<file path="config.mk">
export PLATFORM = asap7
export DESIGN_NAME = vend_ctrl
export DESIGN_NICKNAME = d
export VERILOG_FILES = /design/src/rtl/vend_ctrl.sv
export SDC_FILE = /design/constraint.sdc
export NUM_CORES = 1
export LEC_CHECK = 0
export BUFFER_PORTS_ARGS = -buffer_cell BUFx2_ASAP7_75t_R
export CAP_MARGIN = 20
export CORE_ASPECT_RATIO = 2
export CORE_MARGIN = 1
export CORE_UTILIZATION = 50
export CORNER = BC
export CTS_CLUSTER_SIZE = 8
export DETAILED_ROUTE_END_ITERATION = 8
export HOLD_SLACK_MARGIN = 15.0
export PLACE_DENSITY_LB_ADDON = 0.2
export SETUP_SLACK_MARGIN = 5.0
export SLEW_MARGIN = 20
export SYNTH_ARGS = -nofsm -noshare
export SYNTH_HDL_FRONTEND = slang
export SYNTH_SLANG_ARGS = --single-unit
</file>
<file path="constraint.sdc">
# times in ps, capacitances in fF
create_clock -name clk -period 350 [get_ports clk]
set_clock_uncertainty 5 [all_clocks]
set_input_delay 70 -clock clk [delete_from_list [all_inputs] [get_ports clk]]
set_output_delay 70 -clock clk [all_outputs]
set_load 3 [all_outputs]
</file>
<file path="src/rtl/vend_ctrl.sv">
// Vending machine controller: coin accumulation, item vend with dispenser handshake, change/refund.
// Optional idle auto-refund in ACCUM is compiled in when VEND_TIMEOUT_EN is defined.
module vend_ctrl #(
  parameter logic [7:0]  PRICE0      = 8'd25,
  parameter logic [7:0]  PRICE1      = 8'd40,
  parameter logic [7:0]  PRICE2      = 8'd55,
  parameter logic [7:0]  PRICE3      = 8'd75,
  parameter logic [7:0]  MAX_CREDIT  = 8'd200,
  parameter logic [15:0] TIMEOUT_CYC = 16'd1000
) (
  input  logic       clk,
  input  logic       rst,
  input  logic       coin_valid,
  input  logic [1:0] coin_type,
  input  logic       sel_valid,
  input  logic [1:0] sel_item,
  input  logic       cancel,
  input  logic       disp_ready,
  output logic [7:0] credit,
  output logic       disp_valid,
  output logic [1:0] disp_item,
  output logic       change_valid,
  output logic [7:0] change_amt,
  output logic       coin_reject,
  output logic [1:0] dbg_state
);

  // Dispense handshake: disp_valid/disp_item are held while in VEND and the
  // transfer completes on the first cycle disp_valid && disp_ready are both high.
  typedef enum logic [1:0] {IDLE = 2'd0, ACCUM = 2'd1, VEND = 2'd2, CHANGE = 2'd3} state_t;

  state_t     r_state, w_next_state;
  logic [7:0] r_credit, w_next_credit;
  logic [1:0] r_disp_item, w_next_item;
  logic       r_coin_reject, w_next_reject;
  logic [7:0] w_coin_val, w_price_sel, w_price_disp, w_remain;
  logic [8:0] w_sum;
  logic       w_coin_ok, w_timeout;

  function automatic logic [7:0] price_of(input logic [1:0] idx);
    case (idx)
      2'd0:    price_of = PRICE0;
      2'd1:    price_of = PRICE1;
      2'd2:    price_of = PRICE2;
      default: price_of = PRICE3;
    endcase
  endfunction

  always_comb begin
    w_coin_val = 8'd0;
    case (coin_type)
      2'b00:   w_coin_val = 8'd5;
      2'b01:   w_coin_val = 8'd10;
      2'b10:   w_coin_val = 8'd25;
      default: w_coin_val = 8'd0;
    endcase
  end

  assign w_sum        = {1'b0, r_credit} + {1'b0, w_coin_val};
  assign w_coin_ok    = (coin_type != 2'b11) && (w_sum <= {1'b0, MAX_CREDIT});
  assign w_price_sel  = price_of(sel_item);
  assign w_price_disp = price_of(r_disp_item);
  assign w_remain     = r_credit - w_price_disp;

`ifdef VEND_TIMEOUT_EN
  logic [15:0] r_idle_cnt;
  logic        w_strobe;

  assign w_strobe  = coin_valid | sel_valid | cancel;
  assign w_timeout = (r_state == ACCUM) && !w_strobe && (r_idle_cnt == TIMEOUT_CYC - 16'd1);

  always_ff @(posedge clk or negedge rst) begin
    if (!rst)                                             r_idle_cnt <= 16'd0;
    else if ((r_state == ACCUM) && !w_strobe && !w_timeout) r_idle_cnt <= r_idle_cnt + 16'd1;
    else                                                  r_idle_cnt <= 16'd0;
  end
`else
  assign w_timeout = 1'b0;
`endif

  always_comb begin
    w_next_state  = r_state;
    w_next_credit = r_credit;
    w_next_item   = r_disp_item;
    w_next_reject = 1'b0;
    case (r_state)
      IDLE, ACCUM: begin
        // Within ACCUM: cancel beats a selection, which beats a coin.
        if ((r_state == ACCUM) && cancel) begin
          w_next_state  = CHANGE;
          w_next_reject = coin_valid;
        end else if ((r_state == ACCUM) && sel_valid && (r_credit >= w_price_sel)) begin
          w_next_state  = VEND;
          w_next_item   = sel_item;
          w_next_reject = coin_valid;
        end else if (w_timeout) begin
          w_next_state = CHANGE;
        end else if (coin_valid) begin
          if (w_coin_ok) begin
            w_next_credit = w_sum[7:0];
            w_next_state  = ACCUM;
          end else begin
            w_next_reject = 1'b1;
          end
        end
      end
      VEND: begin
        w_next_reject = coin_valid;
        if (disp_ready) begin
          w_next_credit = w_remain;
          w_next_state  = (w_remain != 8'd0) ? CHANGE : IDLE;
        end
      end
      CHANGE: begin
        w_next_reject = coin_valid;
        w_next_credit = 8'd0;
        w_next_state  = IDLE;
      end
      default: w_next_state = IDLE;
    endcase
  end

  always_ff @(posedge clk or negedge rst) begin
    if (!rst) begin
      r_state       <= IDLE;
      r_credit      <= 8'd0;
      r_disp_item   <= 2'd0;
      r_coin_reject <= 1'b0;
    end else begin
      r_state       <= w_next_state;
      r_credit      <= w_next_credit;
      r_disp_item   <= w_next_item;
      r_coin_reject <= w_next_reject;
    end
  end

  assign credit       = r_credit;
  assign disp_valid   = (r_state == VEND);
  assign disp_item    = r_disp_item;
  assign change_valid = (r_state == CHANGE);
  assign change_amt   = (r_state == CHANGE) ? r_credit : 8'd0;
  assign coin_reject  = r_coin_reject;
  assign dbg_state    = r_state;

endmodule

</file>
<file path="asap7_excerpts/config.mk">
# From asap7/config.mk (excerpt)
# A value set with ?= is a default, which the design's own settings replace.
export DONT_USE_CELLS          = *x1p*_ASAP7* *xp*_ASAP7*
export DONT_USE_CELLS          += SDF* ICG*
export MIN_ROUTING_LAYER       ?= M2
export MIN_CLK_ROUTING_LAYER   ?= M4
export MAX_ROUTING_LAYER       ?= M7
</file>
<file path="asap7_excerpts/tech.lef">
# From asap7/lef/asap7_tech_1x_201209.lef (excerpt)
LAYER M2
  TYPE ROUTING ;
  DIRECTION HORIZONTAL ;
  WIDTH 0.018 ;
  PITCH 0.045 0.036 ;
END M2
LAYER M3
  TYPE ROUTING ;
  DIRECTION VERTICAL ;
  PITCH 0.036 ;
  WIDTH 0.018 ;
END M3
LAYER M4
  TYPE ROUTING ;
  DIRECTION HORIZONTAL ;
  PITCH 0.048 ;
  WIDTH 0.024 ;
END M4
LAYER M5
  TYPE ROUTING ;
  DIRECTION VERTICAL ;
  PITCH 0.048 ;
  WIDTH 0.024 ;
END M5
LAYER M6
  TYPE ROUTING ;
  DIRECTION HORIZONTAL ;
  PITCH 0.064 ;
  WIDTH 0.032 ;
END M6
LAYER M7
  TYPE ROUTING ;
  DIRECTION VERTICAL ;
  PITCH 0.064 ;
  WIDTH 0.032 ;
  TYPE ROUTING ;
  DIRECTION VERTICAL ;
END M7
# From asap7/lef/asap7sc7p5t_28_R_1x_220121a.lef (excerpt)
SITE asap7sc7p5t
  CLASS CORE ;
  SIZE 0.054 BY 0.270 ;
END asap7sc7p5t
</file>
<file path="asap7_excerpts/setRC.tcl">
# From asap7/setRC.tcl (excerpt)
# kohm/um and fF/um, for estimates until the routed wires are extracted.
set_layer_rc -layer M2 -resistance 4.62311E-02 -capacitance 1.84542E-01
set_layer_rc -layer M3 -resistance 3.63251E-02 -capacitance 1.53955E-01
set_layer_rc -layer M4 -resistance 2.03083E-02 -capacitance 1.89434E-01
set_layer_rc -layer M5 -resistance 1.93005E-02 -capacitance 1.71593E-01
set_layer_rc -layer M6 -resistance 1.18619E-02 -capacitance 1.76146E-01
set_layer_rc -layer M7 -resistance 1.25311E-02 -capacitance 1.47030E-01
set_wire_rc -signal -resistance 3.23151E-02 -capacitance 1.73323E-01
set_wire_rc -clock -resistance 5.13971E-02 -capacitance 1.44549E-01
</file>
<file path="asap7_excerpts/cells.lib">
/* Parts of the Liberty data used for synthesis and timing (excerpt, values as in the source).
   Cells: for some kinds of gate, the type with the most total area after synthesis of run 1. It
   also covers part of the worst setup path after layout of run 1. Delay tables are given for some
   arcs of that path, cut to the rows and columns near its slews and loads. Of an arc's conditions,
   only those that set its delay on the path are kept. All files have the units and conditions of
   the first. Other cells, attributes and tables are omitted. */
/* asap7/lib/NLDM/asap7sc7p5t_INVBUF_RVT_FF_nldm_220122.lib.gz */
library (asap7sc7p5t_INVBUF_RVT_FF_nldm_211120) {
  delay_model : table_lookup;
  capacitive_load_unit (1,ff);
  leakage_power_unit : "1pW";
  time_unit : "1ps";
  voltage_unit : "1V";
  nom_temperature : 0;
  nom_voltage : 0.77;
  operating_conditions (PVT_0P77V_0C) {
    process : 1;
    temperature : 0;
    voltage : 0.77;
  }
  lu_table_template (delay_template_7x7_x1) {
    variable_1 : input_net_transition;
    variable_2 : total_output_net_capacitance;
  }
  cell (BUFx6f_ASAP7_75t_R) {
    area : 0.1458;
    pin (Y) {
      direction : output;
      function : "A";
      timing () {
        related_pin : "A";
        timing_sense : positive_unate;
        timing_type : combinational;
        cell_rise (delay_template_7x7_x1) {
          index_1 ("20, 40");
          index_2 ("5.76, 11.52, 23.04");
          values ( \
            "17.0001, 19.9247, 25.3504", \
            "20.5212, 23.5191, 28.9429" \
          );
        }
      }
    }
    pin (A) {
      direction : input;
      capacitance : 1.33316;
    }
  }
  cell (INVx4_ASAP7_75t_R) {
    area : 0.08748;
    pin (Y) {
      direction : output;
      function : "!A";
      timing () {
        related_pin : "A";
        timing_sense : negative_unate;
        timing_type : combinational;
        cell_rise (delay_template_7x7_x1) {
          index_1 ("10, 20");
          index_2 ("2.88, 5.76, 11.52");
          values ( \
            "6.37304, 8.66203, 12.5825", \
            "8.36715, 11.3592, 15.9754" \
          );
        }
      }
    }
    pin (A) {
      direction : input;
      capacitance : 2.5933;
    }
  }
}
/* asap7/lib/NLDM/asap7sc7p5t_OA_RVT_FF_nldm_211120.lib.gz */
library (asap7sc7p5t_OA_RVT_FF_nldm_211120) {
  lu_table_template (delay_template_7x7_x1) {
    variable_1 : input_net_transition;
    variable_2 : total_output_net_capacitance;
  }
  cell (OA21x2_ASAP7_75t_R) {
    area : 0.10206;
    leakage_power () {
      value : 118.393;
    }
    pin (Y) {
      direction : output;
      function : "(A1 * B) + (A2 * B)";
    }
    pin (A1) {
      direction : input;
      capacitance : 0.618357;
    }
    pin (A2) {
      direction : input;
      capacitance : 0.64849;
    }
    pin (B) {
      direction : input;
      capacitance : 0.636321;
    }
  }
  cell (OA22x2_ASAP7_75t_R) {
    area : 0.1458;
    pin (Y) {
      direction : output;
      function : "(A1 * B1) + (A1 * B2) + (A2 * B1) + (A2 * B2)";
      timing () {
        related_pin : "A2";
        timing_sense : positive_unate;
        timing_type : combinational;
        when : "(!A1 * B1 * !B2)";
        cell_fall (delay_template_7x7_x1) {
          index_1 ("5, 10, 20");
          index_2 ("1.44, 2.88");
          values ( \
            "17.6089, 20.211", \
            "19.0235, 21.6245", \
            "21.9577, 24.5507" \
          );
        }
      }
    }
    pin (A1) {
      direction : input;
      capacitance : 0.610814;
    }
    pin (A2) {
      direction : input;
      capacitance : 0.649591;
    }
    pin (B1) {
      direction : input;
      capacitance : 0.563203;
    }
    pin (B2) {
      direction : input;
      capacitance : 0.618206;
    }
  }
}
/* asap7/lib/NLDM/asap7sc7p5t_SIMPLE_RVT_FF_nldm_211120.lib.gz */
library (asap7sc7p5t_SIMPLE_RVT_FF_nldm_250407) {
  lu_table_template (delay_template_7x7) {
    variable_1 : input_net_transition;
    variable_2 : total_output_net_capacitance;
  }
  cell (NAND2x1_ASAP7_75t_R) {
    area : 0.08748;
    cell_leakage_power : 73.0228;
    leakage_power () {
      value : 73.0228;
    }
    pin (Y) {
      direction : output;
      function : "(!A) + (!B)";
    }
    pin (A) {
      direction : input;
      capacitance : 1.07898;
    }
    pin (B) {
      direction : input;
      capacitance : 1.08055;
    }
  }
  cell (NOR2x1_ASAP7_75t_R) {
    area : 0.08748;
    pin (Y) {
      direction : output;
      function : "(!A * !B)";
      timing () {
        related_pin : "B";
        timing_sense : negative_unate;
        timing_type : combinational;
        cell_fall (delay_template_7x7) {
          index_1 ("5, 10");
          index_2 ("0.72, 1.44, 2.88");
          values ( \
            "5.76459, 7.58798, 11.061", \
            "7.09374, 9.07232, 12.5792" \
          );
        }
      }
    }
    pin (A) {
      direction : input;
      capacitance : 1.08944;
    }
    pin (B) {
      direction : input;
      capacitance : 1.10419;
    }
  }
  cell (OR3x1_ASAP7_75t_R) {
    area : 0.08748;
    pin (Y) {
      direction : output;
      function : "(A) + (B) + (C)";
      timing () {
        related_pin : "B";
        timing_sense : positive_unate;
        timing_type : combinational;
        cell_rise (delay_template_7x7) {
          index_1 ("10, 20");
          index_2 ("0.72, 1.44");
          values ( \
            "11.9354, 14.0183", \
            "14.0867, 16.209" \
          );
        }
      }
    }
    pin (A) {
      direction : input;
      capacitance : 0.653695;
    }
    pin (B) {
      direction : input;
      capacitance : 0.613187;
    }
    pin (C) {
      direction : input;
      capacitance : 0.646268;
    }
  }
  cell (XNOR2x2_ASAP7_75t_R) {
    area : 0.16038;
    cell_leakage_power : 154.365;
    leakage_power () {
      value : 154.365;
    }
    pin (Y) {
      direction : output;
      function : "(A * B) + (!A * !B)";
    }
    pin (A) {
      direction : input;
      capacitance : 1.08224;
    }
    pin (B) {
      direction : input;
      capacitance : 1.01434;
    }
  }
}
/* asap7/lib/NLDM/asap7sc7p5t_SEQ_RVT_FF_nldm_220123.lib */
library (asap7sc7p5t_SEQ_RVT_FF_nldm_220123) {
  cell (DFFASRHQNx1_ASAP7_75t_R) {
    area : 0.37908;
    leakage_power () {
      value : 190.671;
    }
    pin (QN) {
      direction : output;
      function : "IQN";
    }
    pin (CLK) {
      direction : input;
      capacitance : 0.503152;
    }
    pin (D) {
      direction : input;
      capacitance : 0.623429;
    }
    pin (RESETN) {
      direction : input;
      capacitance : 0.802909;
    }
    pin (SETN) {
      direction : input;
      capacitance : 1.16446;
    }
    ff (IQN,IQNN) {
      clear : "!SETN";
      clocked_on : "CLK";
      next_state : "!D";
      preset : "!RESETN";
    }
  }
}
</file>
---- Cells and area after synthesis of run 1, for the excerpt's cell types ----
instances and area
  cell type                      number  total area (µm²)
  DFFASRHQNx1                    13      4.928
  OA21x2                         28      2.858
  XNOR2x2                        13      2.085
  NAND2x1                        23      2.012
  NOR2x1                         14      1.225
  OR3x1                          10      0.875
  BUFx6f                         5       0.729
  OA22x2                         3       0.437
  INVx4                          1       0.087
  types not in the excerpt (30)  109     10.818
  total                          219     26.054

---- Cell delays on the worst setup path of the routed design of run 1 ----
Loads are pin plus wire capacitance. Wire resistance can move a delay away from a plain table lookup.
launch
  path kind ............................... input to register
  input arrival ........................... 70.0 ps
arc by arc
  cell type  timing arc  transitions   wire delay to the input (ps)  input transition (ps)  load (fF)  arc delay (ps)  arrival at the output (ps)
  BUFx2      A -> Y      fall -> fall  0.0                           0.1                    3.42       14.6            84.7
  INVx4      A -> Y      fall -> rise  0.2                           12.1                   4.91       8.4             93.3
  NAND2x2    A -> Y      rise -> fall  0.3                           10.9                   1.43       6.5             100.1
  OA22x2     B1 -> Y     fall -> fall  0.1                           9.2                    0.69       18.5            118.7
  OA21x2     A2 -> Y     fall -> fall  0.0                           7.5                    0.78       16.5            135.2
  OA22x2     A2 -> Y     fall -> fall  0.1                           7.5                    2.15       19.5            154.8
  FAx1       A -> CON    fall -> rise  0.1                           11.4                   2.69       26.0            180.9
  XNOR2x2    A -> Y      rise -> rise  0.2                           51.9                   1.17       27.6            208.8
  NOR2x1     B -> Y      rise -> fall  0.1                           9.4                    0.57       6.5             215.4
  OA211x2    C -> Y      fall -> fall  0.0                           15.1                   2.12       31.6            247.1
  OAI21x1    A2 -> Y     fall -> rise  0.3                           13.1                   1.57       11.6            259.0
  AO21x1     A2 -> Y     rise -> rise  0.2                           17.1                   5.10       27.4            286.7
  BUFx6f     A -> Y      rise -> rise  0.4                           34.5                   6.25       19.6            306.7
  OR3x1      B -> Y      rise -> rise  0.5                           10.6                   0.70       12.0            319.3
  OA21x2     B -> Y      rise -> rise  0.0                           7.8                    0.72       15.4            334.7
end of the path
  data arrival time ....................... 334.8 ps
  required time ........................... 362.7 ps
  setup slack ............................. 27.9 ps

==> results.py, run 1 <==
metrics = {
    "status": {
        "outcome": "finished clean",
    },
    "floorplanning": {
        "die_w_um": 7.10,
        "ios": 33,
        "rows": 37,
        "die_area_sq_um": 86.7,
        "die_h_um": 12.2,
        "start_util_pct": 51.4,
        "core_sq_um": 50.7,
    },
    "synth": {
        "synthCells": 219,
        "synth_area_leaders": "DFFASRHQNx1, OA21x2, XNOR2x2, NAND2x1, AO21x1",
        "synth_seq_cells": 13,
        "synthTopCellsByCount": "OA21x2, NAND2x1, INVx1",
        "synthDistinctLibCells": 39,
        "synthArstFlopShare_pct": 100,
        "syn_area_sq_um": 26.1,
        "synth_top_area_share_pct": 18.9,
        "yosys_warnings": 1,
        "synth_most_common_cell": "OA21x2",
        "yosysSeqAreaShare_pct": 18.9,
        "synth_top_cell_by_area": "DFFASRHQNx1",
        "syn_avg_cell_area_sq_um": 0.119,
        "synthFlopType": "DFFASRHQNx1",
    },
    "detailed_routing": {
        "ant_nets": 0,
        "drc": 0,
        "vias": 2073,
        "routed_wl_um": 590,
        "vias_per_cell": 6.06,
        "wl_per_cell_um": 1.73,
        "drtIter0Drc": 89,
        "dr.pass1.iters": 3,
    },
    "pwr": {
        "seq_power_share_pct": 13.9,
        "p_per_area_mw_per_mm2": 35400,
        "p_clk_share_pct": 4.5,
        "power_frac_comb_pct": 81.6,
        "power_switching_mw": 0.518,
        "swShare_pct": 46.5,
        "intPower_mw": 0.596,
        "ir_drop_mv": 10.0,
        "power_leakage_nw": 18.0,
    },
    "global_route": {
        "gr-usage-all-layers_pct": 8.59,
        "grt_pass1_vias": 2102,
        "grt_pass1_wl_um": 959,
        "gr-total-overflow": 0,
        "grt_max_degree": 16,
    },
    "cts": {
        "cts.sinks": 13,
        "clkTransAtPathRegs_ps": 19,
        "hold_buffers": 0,
        "h-tree-depth": 1,
        "cts_tree": "done",
        "cts_setup_buffers": 0,
        "clock_latency_ps": 31,
        "root_buffer": "BUFx2",
        "numCtsBuffers": 3,
        "cts-resized-gates": 0,
        "cts_buffer_depth": 2,
    },
    "sta": {
        "slew_headroom_pct": 78.9,
        "rsz0062_at_grt": "no",
        "fin_crit_ps": 322,
        "hold_viol": 0,
        "finalSetupViolations": 0,
        "max_freq_mhz": 3100,
        "tightest_slew_ps": 67.4,
        "finalCritPeriodShare_pct": 92.0,
        "slew_viol_final": 0,
        "worst_slack_ps": 27.9,
    },
    "critical_path": {
        "worst_r2r_path_depth": 12,
        "cp.required_ps": 363,
        "max_stage_delay_ps": 32,
        "rr_startpoint": "credit[2]",
        "worst_path_max_delay_cell": "OA211x2",
        "endpoint_kind": "flip-flop",
        "critPathMaxFanout": 7,
        "cp.depth": 15,
        "crit_type": "in2reg",
        "critPathArrivalTime_ps": 335,
        "crit_chain": "BUFx2 > INVx4 > NAND2x2 > OA22x2 > OA21x2 > OA22x2 > FAx1 > XNOR2x2 > NOR2x1 > OA211x2 > OAI21x1 > AO21x1 > BUFx6f > OR3x1 > OA21x2",
        "worst-path-buf-inv": 3,
        "crit_path_start_kind": "input pin",
        "critical-path-top-delay-family": "compound AO/OA/AOI/OAI gates",
        "crit_path_start": "coin_type[0]",
    },
    "placement": {
        "place.gp.congestion": 0.541,
        "post-dp-hpwl_um": 487,
        "dp_slack_ps": -0.875,
        "io_buffers": 32,
    },
    "finish": {
        "fin_util_pct": 62.0,
        "multi_input_area_sq_um": 18.1,
        "diodes": 0,
        "n_fill_cell": 310,
        "layout-drive-gt1-share_pct": 48.1,
        "layout.nets": 281,
        "syn_to_final_growth_pct": 20.6,
        "seq_area_sq_um": 4.93,
    },
    "run": {
        "maxCapViolCount": 0,
    },
    "worst_hold_path": {
        "min_path_type": "in2async",
    },
}
-- sequential cells by signal, summed over array words and instances (netlist names) --
register / cells
credit: 8
dbg_state: 2
disp_item: 2
coin_reject: 1
-- layer usage --
layer  global-route usage (%)  wire, um  vias up
M2                       15.7       183     1138
M7                          0         0        -
M5                       2.78        22        0
M3                       21.1       345       86
M6                          0         0        0
M1                          -         -      832
M4                       1.11        39       17
-- power by group through the flow --
stage	combinational, mW	clock (mW)	sequential, mW
2_1_floorplan	0.826	0	0.132
4_1_cts	0.911	0.0497	0.155
3_5_place_dp	0.908	0	0.157
6_report	0.909	0.0498	0.155
3_3_place_gp	0.905	0	0.156
5_1_grt	0.944	0.0521	0.158
-- stage by stage --
step	setup TNS, ps	total power, mW	hold slack [ps]	instance area (sq um)	std cells
3_3_place_gp	0	1.06	49.8	31.0	338
2_1_floorplan	0	0.959	47.5	26.9	231
3_5_place_dp	-0.875	1.06	50.0	31.0	338
5_1_grt	0	1.15	34.0	31.4	342
6_report	0	1.11	34.5	31.4	342
4_1_cts	0	1.12	35.2	31.4	342
-- placed cells by master (no fill, tap or decap), types with 4 or more instances in the layout --
cell type / synthesis / routed
TIEHIx1: 1 / 13
NAND2x1: 23 / 22
BUFx2: 6 / 35
OR4x1: 4 / 4
INVx2: 5 / 5
OR2x2: 5 / 5
AND2x2: 4 / 4
BUFx3: 2 / 18
AO32x1: 5 / 5
DFFASRHQNx1: 13 / 13
AND3x1: 4 / 4
OR3x1: 10 / 10
NOR2x1: 14 / 14
OA21x2: 28 / 28
XNOR2x2: 13 / 13
AO21x1: 16 / 16
INVx1: 18 / 17
-- path summary, 6_finish.rpt --
| path | endpoint | slack (ps) |
|---|---|---|
| min in group clk | coin_reject | 43 |
| hold / removal | credit[3] | 34 |
| setup reg to reg | credit[0] | 32 |
| hold reg to reg | dbg_state[0] | 51 |
| setup / recovery | credit[0] | 28 |
| max in group asynchronous | disp_item[1] | 294 |
-- cell type report --
cell class / count / area share [%]
clock buffers: 4 / 1.44
inverters: 24 / 3.85
multi-input cells: 163 / 57.4
flip-flops and latches: 13 / 15.7
well taps: 74 / 6.87
tie cells: 13 / 1.81
repair buffers: 51 / 12.9
-- logic make-up (layout without fill, tap and decap cells) --
| group | Yosys count | in the layout | synth area share (%) |
|---|---|---|---|
| simple gates | 73 | 73 | 26.1 |
| compound gates | 72 | 72 | 31.7 |
| buf+inv | 42 | 79 | 11.9 |
| xor+xnor | 14 | 14 | 8.62 |
| flops | 13 | 13 | 18.9 |
| fa+ha+maj | 4 | 4 | 2.57 |
| other cells | 1 | 13 | 0.168 |
(Power assumes the default switching activity.)
==> inputs of run 2 (changes only) <==
--- a/config.mk
+++ b/config.mk
@@ -11,8 +11,10 @@
 export CORE_MARGIN = 1
 export CORE_UTILIZATION = 50
 export CORNER = BC
+export CTS_BUF_LIST = BUFx4_ASAP7_75t_R BUFx8_ASAP7_75t_R
 export CTS_CLUSTER_SIZE = 8
 export DETAILED_ROUTE_END_ITERATION = 8
+export GPL_TIMING_DRIVEN = 0
 export HOLD_SLACK_MARGIN = 15.0
 export PLACE_DENSITY_LB_ADDON = 0.2
 export SETUP_SLACK_MARGIN = 5.0
==> results.py, run 2 (synthesis results as in run 1) <==
metrics = {
    "cts": {
        "root_buffer": "BUFx4",
        "h-tree-depth": 1,
        "cts_tree": "done",
        "clock_latency_ps": 37,
        "numCtsBuffers": 3,
        "clkTransAtPathRegs_ps": 13,
        "hold_buffers": 0,
        "cts_buffer_depth": 2,
        "cts.sinks": 13,
    },
    "floorplanning": {
        "rows": 37,
        "die_h_um": 12.2,
        "core_sq_um": 50.7,
        "start_util_pct": 51.4,
        "ios": 33,
        "die_w_um": 7.10,
        "die_area_sq_um": 86.7,
    },
    "sta": {
        "finalCritPeriodShare_pct": 96.1,
        "worst_hold_slack_ps": 30.5,
        "max_freq_mhz": 2970,
        "rsz0062_at_grt": "no",
        "slew_headroom_pct": 80.6,
        "hold_viol": 0,
        "slew_viol_final": 0,
        "tightest_slew_ps": 62.2,
        "finalSetupViolations": 0,
        "fin_crit_ps": 336,
    },
    "critical_path": {
        "cp.required_ps": 369,
        "crit_path_start": "coin_type[1]",
        "worst_r2r_path_depth": 14,
        "r2r_setup_slack_ps": 16,
        "r2r-end": "credit[4]",
        "rr_startpoint": "credit[2]",
        "critPathMaxFanout": 10,
        "crit_path_start_kind": "input pin",
        "critPathArrivalTime_ps": 355,
        "endpoint_kind": "flip-flop",
        "crit_type": "in2reg",
    },
    "detailed_routing": {
        "wl_m2_um": 184,
        "drc": 0,
        "wl_m3_um": 361,
        "routed_wl_um": 605,
        "dr.pass1.iters": 2,
        "drtIter0Drc": 42,
        "vias": 2156,
        "vias_per_cell": 6.23,
        "wl_per_cell_um": 1.75,
        "route.m4.wl_um": 43,
        "ant_nets": 0,
    },
    "pwr": {
        "p_clk_share_pct": 4.0,
        "swShare_pct": 45.8,
        "ir_drop_mv": 11.2,
        "intPower_mw": 0.628,
        "seq_power_share_pct": 11.7,
        "power_frac_comb_pct": 84.3,
        "power_leakage_nw": 18.7,
        "power_switching_mw": 0.531,
        "p_per_area_mw_per_mm2": 36000,
        "total_power_mw": 1.16,
    },
    "finish": {
        "layout.cells.most_common": "BUFx2",
        "syn_to_final_growth_pct": 23.8,
        "n_fill_cell": 336,
        "multi_input_area_sq_um": 18.1,
        "layout.nets": 285,
        "final_cell_mix": "BUFx2, OA21x2, NAND2x1",
        "fin_util_pct": 63.6,
        "seq_area_sq_um": 4.93,
        "largest_reg_flops": 8,
        "layout-drive-gt1-share_pct": 48.9,
        "diodes": 0,
    },
    "global_route": {
        "grt_pass1_wl_um": 949,
        "gr-total-overflow": 0,
        "grt_pass1_vias": 2062,
        "gr-usage-all-layers_pct": 8.58,
        "grt_max_degree": 14,
    },
    "placement": {
        "io_buffers": 31,
        "place.gp.congestion": 0.559,
        "post-dp-hpwl_um": 492,
    },
    "status": {
        "outcome": "finished clean",
    },
    "worst_hold_path": {
        "min_path_type": "in2async",
    },
    "run": {
        "maxCapViolCount": 0,
    },
}
run 2: through the flow:
step | cells | setup TNS (ps) | worst slack, ps | cell area, sq um
global placement | 336 | -151 | -21.2 | 31.3
CTS | 340 | 0 | 11.7 | 31.7
finish | 346 | 0 | 13.6 | 32.3
detailed placement | 336 | -157 | -21.4 | 31.3
floorplan | 231 | 0 | 6.44 | 26.9
global route | 346 | 0 | 5.78 | 32.3
run 2: worst max-delay path by stage:
| stage | end | slack (ps) |
|---|---|---|
| after floorplan | credit[1] | 6 |
| after global placement | credit[4] | -21 |
| after detailed placement | credit[3] | -21 |
| after CTS | credit[1] | 12 |
| after global routing | credit[3] | 6 |
| final | credit[4] | 14 |
run 2: repair_timing:
action / 4_1_cts / 5_1_grt
setup buffers: 0 / 6
gates resized for setup: 0 / 1
endpoints found under the setup margin: 0 / 6
run 2: final cells by class:
cell class                 count  share of cell area [%]
multi-input combinational    163                    56.0
sequential                    13                    15.3
buffer                        18                    6.65
tap                           74                    6.69
clock buffer                   4                    1.27
inverter                      24                    3.75
tie                           13                    1.76
timing repair buffer          37                    8.63
run 2: power by group through the flow:
stage	Combinational (mW)	Clock [mW]	Sequential, mW
floorplan	0.826	0	0.132
global placement	0.948	0	0.137
global route	1.01	0.0484	0.138
CTS	0.955	0.0460	0.136
finish	0.978	0.0461	0.136
detailed placement	0.953	0	0.137
run 2: per-layer routing:
metal	vias up	track usage, %	part of all wire [%]
M1	840	-	-
M2	1180	15.0	30
M3	117	21.9	60
M4	19	1.40	7.1
M5	0	2.12	2.6
M6	0	0	0
M7	-	0	0
run 2: critical path, cell delays in order:
cell	delay, ps
BUFx2	13
BUFx3	21
NAND2x2	11
OA22x2	20
OA21x2	16
OA22x2	20
FAx1	31
INVx1	14
OR3x2	32
NAND3x1	18
OAI21x1	10
AO21x1	18
BUFx6f	17
BUFx12f	16
NAND2x1	8
OA21x2	16
==> inputs of run 3 (changes only) <==
--- a/config.mk
+++ b/config.mk
@@ -17,7 +17,7 @@
 export GPL_TIMING_DRIVEN = 0
 export HOLD_SLACK_MARGIN = 15.0
 export PLACE_DENSITY_LB_ADDON = 0.2
-export SETUP_SLACK_MARGIN = 5.0
+export SETUP_SLACK_MARGIN = 30.0
 export SLEW_MARGIN = 20
 export SYNTH_ARGS = -nofsm -noshare
 export SYNTH_HDL_FRONTEND = slang
==> results.py, run 3 (synthesis results as in run 1) <==
metrics = {
    "status": {
        "outcome": "finished clean",
    },
    "finish": {
        "multi_input_area_sq_um": 18.1,
        "fin_area_sq_um": 33.4,
        "fin_util_pct": 65.8,
        "layout-drive-gt1-share_pct": 50.7,
        "diodes": 0,
        "n_fill_cell": 280,
        "layout.nets": 295,
        "layout.cells.most_common": "BUFx2",
        "final_cell_mix": "BUFx2, OA21x2, NAND2x1",
        "finalNonFillerCells": 356,
        "seq_area_sq_um": 4.93,
        "largest_reg_flops": 8,
        "syn_to_final_growth_pct": 28.1,
    },
    "pwr": {
        "ir_drop_mv": 12.2,
        "power_leakage_nw": 19.8,
        "p_per_area_mw_per_mm2": 36000,
        "total_power_mw": 1.20,
    },
    "placement": {
        "place.gp.congestion": 0.570,
        "placed_area_sq_um": 31.5,
        "io_buffers": 31,
        "dp.cells": 336,
        "post-dp-hpwl_um": 482,
    },
    "critical_path": {
        "endpoint_kind": "flip-flop",
        "cp.depth": 14,
        "worst_path_max_delay_cell": "DFFASRHQNx1",
        "critical-path-top-delay-family": "compound AO/OA/AOI/OAI gates",
        "critPathArrivalTime_ps": 340,
        "cp.required_ps": 370,
        "worst_r2r_path_depth": 14,
        "worst-path-buf-inv": 3,
        "max_stage_delay_ps": 45,
        "crit_chain": "BUFx4f > OA22x2 > OA21x2 > OA22x2 > FAx1 > XNOR2x2 > NOR2x1 > OA211x2 > OAI21x1 > AO21x1 > BUFx6f > BUFx12f > NAND2x1 > OA21x2",
        "crit_type": "reg2reg",
        "crit_path_start_kind": "flip-flop",
        "critPathMaxFanout": 10,
    },
    "floorplanning": {
        "die_area_sq_um": 86.7,
        "rows": 37,
        "ios": 33,
        "die_h_um": 12.2,
        "start_util_pct": 51.4,
        "die_w_um": 7.10,
        "core_sq_um": 50.7,
    },
    "sta": {
        "finalCritPeriodShare_pct": 91.5,
        "rsz0062_at_grt": "yes",
        "finalSetupViolations": 0,
        "slew_headroom_pct": 80.7,
        "fin_crit_ps": 320,
        "slew_viol_final": 0,
        "hold_viol": 0,
        "max_freq_mhz": 3120,
        "tightest_slew_ps": 61.9,
    },
    "detailed_routing": {
        "drc": 0,
        "vias": 2186,
        "dr.pass1.iters": 4,
        "routed_wl_um": 640,
        "top_layer": "M5",
        "drtIter0Drc": 55,
        "ant_nets": 0,
        "wl_m3_um": 378,
        "wl_per_cell_um": 1.80,
        "route.m4.wl_um": 44,
        "vias_per_cell": 6.14,
        "wl_m2_um": 195,
    },
    "global_route": {
        "grt_pass1_vias": 2013,
        "grt_max_degree": 14,
        "gr-total-overflow": 0,
        "gr-usage-all-layers_pct": 9.04,
        "grt_pass1_wl_um": 976,
    },
    "worst_hold_path": {
        "min_path_type": "in2async",
    },
    "cts": {
        "clock_latency_ps": 37,
        "cts_buffer_depth": 2,
        "clkTransAtPathRegs_ps": 14,
        "h-tree-depth": 1,
        "cts.sinks": 13,
        "numCtsBuffers": 3,
        "cts_tree": "done",
        "root_buffer": "BUFx4",
    },
    "run": {
        "maxCapViolCount": 0,
    },
}
==> run 3: worst paths after layout <==
path | start | to | slack (ps)
min | rst | credit[1] | 30
min reg2reg | dbg_state[0] | dbg_state[0] | 51
max reg2reg | credit[3] | credit[4] | 30
min in group clk | coin_valid | coin_reject | 38
max | credit[3] | credit[4] | 30
max in group asynchronous | rst | credit[2] | 300
==> run 3: final cells by class <==
| class | count | area share (%) |
|---|---|---|
| sequential | 13 | 14.8 |
| inverter | 24 | 3.80 |
| tap | 74 | 6.46 |
| buffer | 18 | 6.86 |
| multi-input combinational | 163 | 54.1 |
| tie | 13 | 1.70 |
| clock buffer | 4 | 1.22 |
| timing repair buffer | 47 | 11.1 |
==> run 3: layer usage <==
layer | global-route usage, % | vias to the layer above
M1 | - | 860
M2 | 16.5 | 1179
M3 | 21.8 | 127
M4 | 1.35 | 20
M5 | 3.25 | 0
M6 | 0 | 0
M7 | 0 | -
==> run 3: report_power, final <==
part	total, mW	switching (mW)	internal, mW
Clock	0.0479	0.0206	0.0272
Sequential	0.131	0.0284	0.103
Combinational	1.02	0.495	0.528
==> run 3: timing repair <==
item | 4_1_cts | 5_1_grt
cloned | 2 | 1
resized for setup | 5 | 0
endpoints found under the setup margin | 8 | 8
pin swaps | 7 | 2
hold buffers | 0 | 0
setup buffers | 7 | 6
hold endpoints to repair | 0 | 0
==> run 3: stage by stage <==
stage	worst slack, ps	setup TNS, ps	hold slack (ps)
5_1_grt	24.5	0	30.6
4_1_cts	30.0	0	31.2
3_3_place_gp	-20.4	-137	49.0
2_1_floorplan	9.45	0	47.5
6_report	29.8	0	30.5
3_5_place_dp	-21.4	-147	50.0
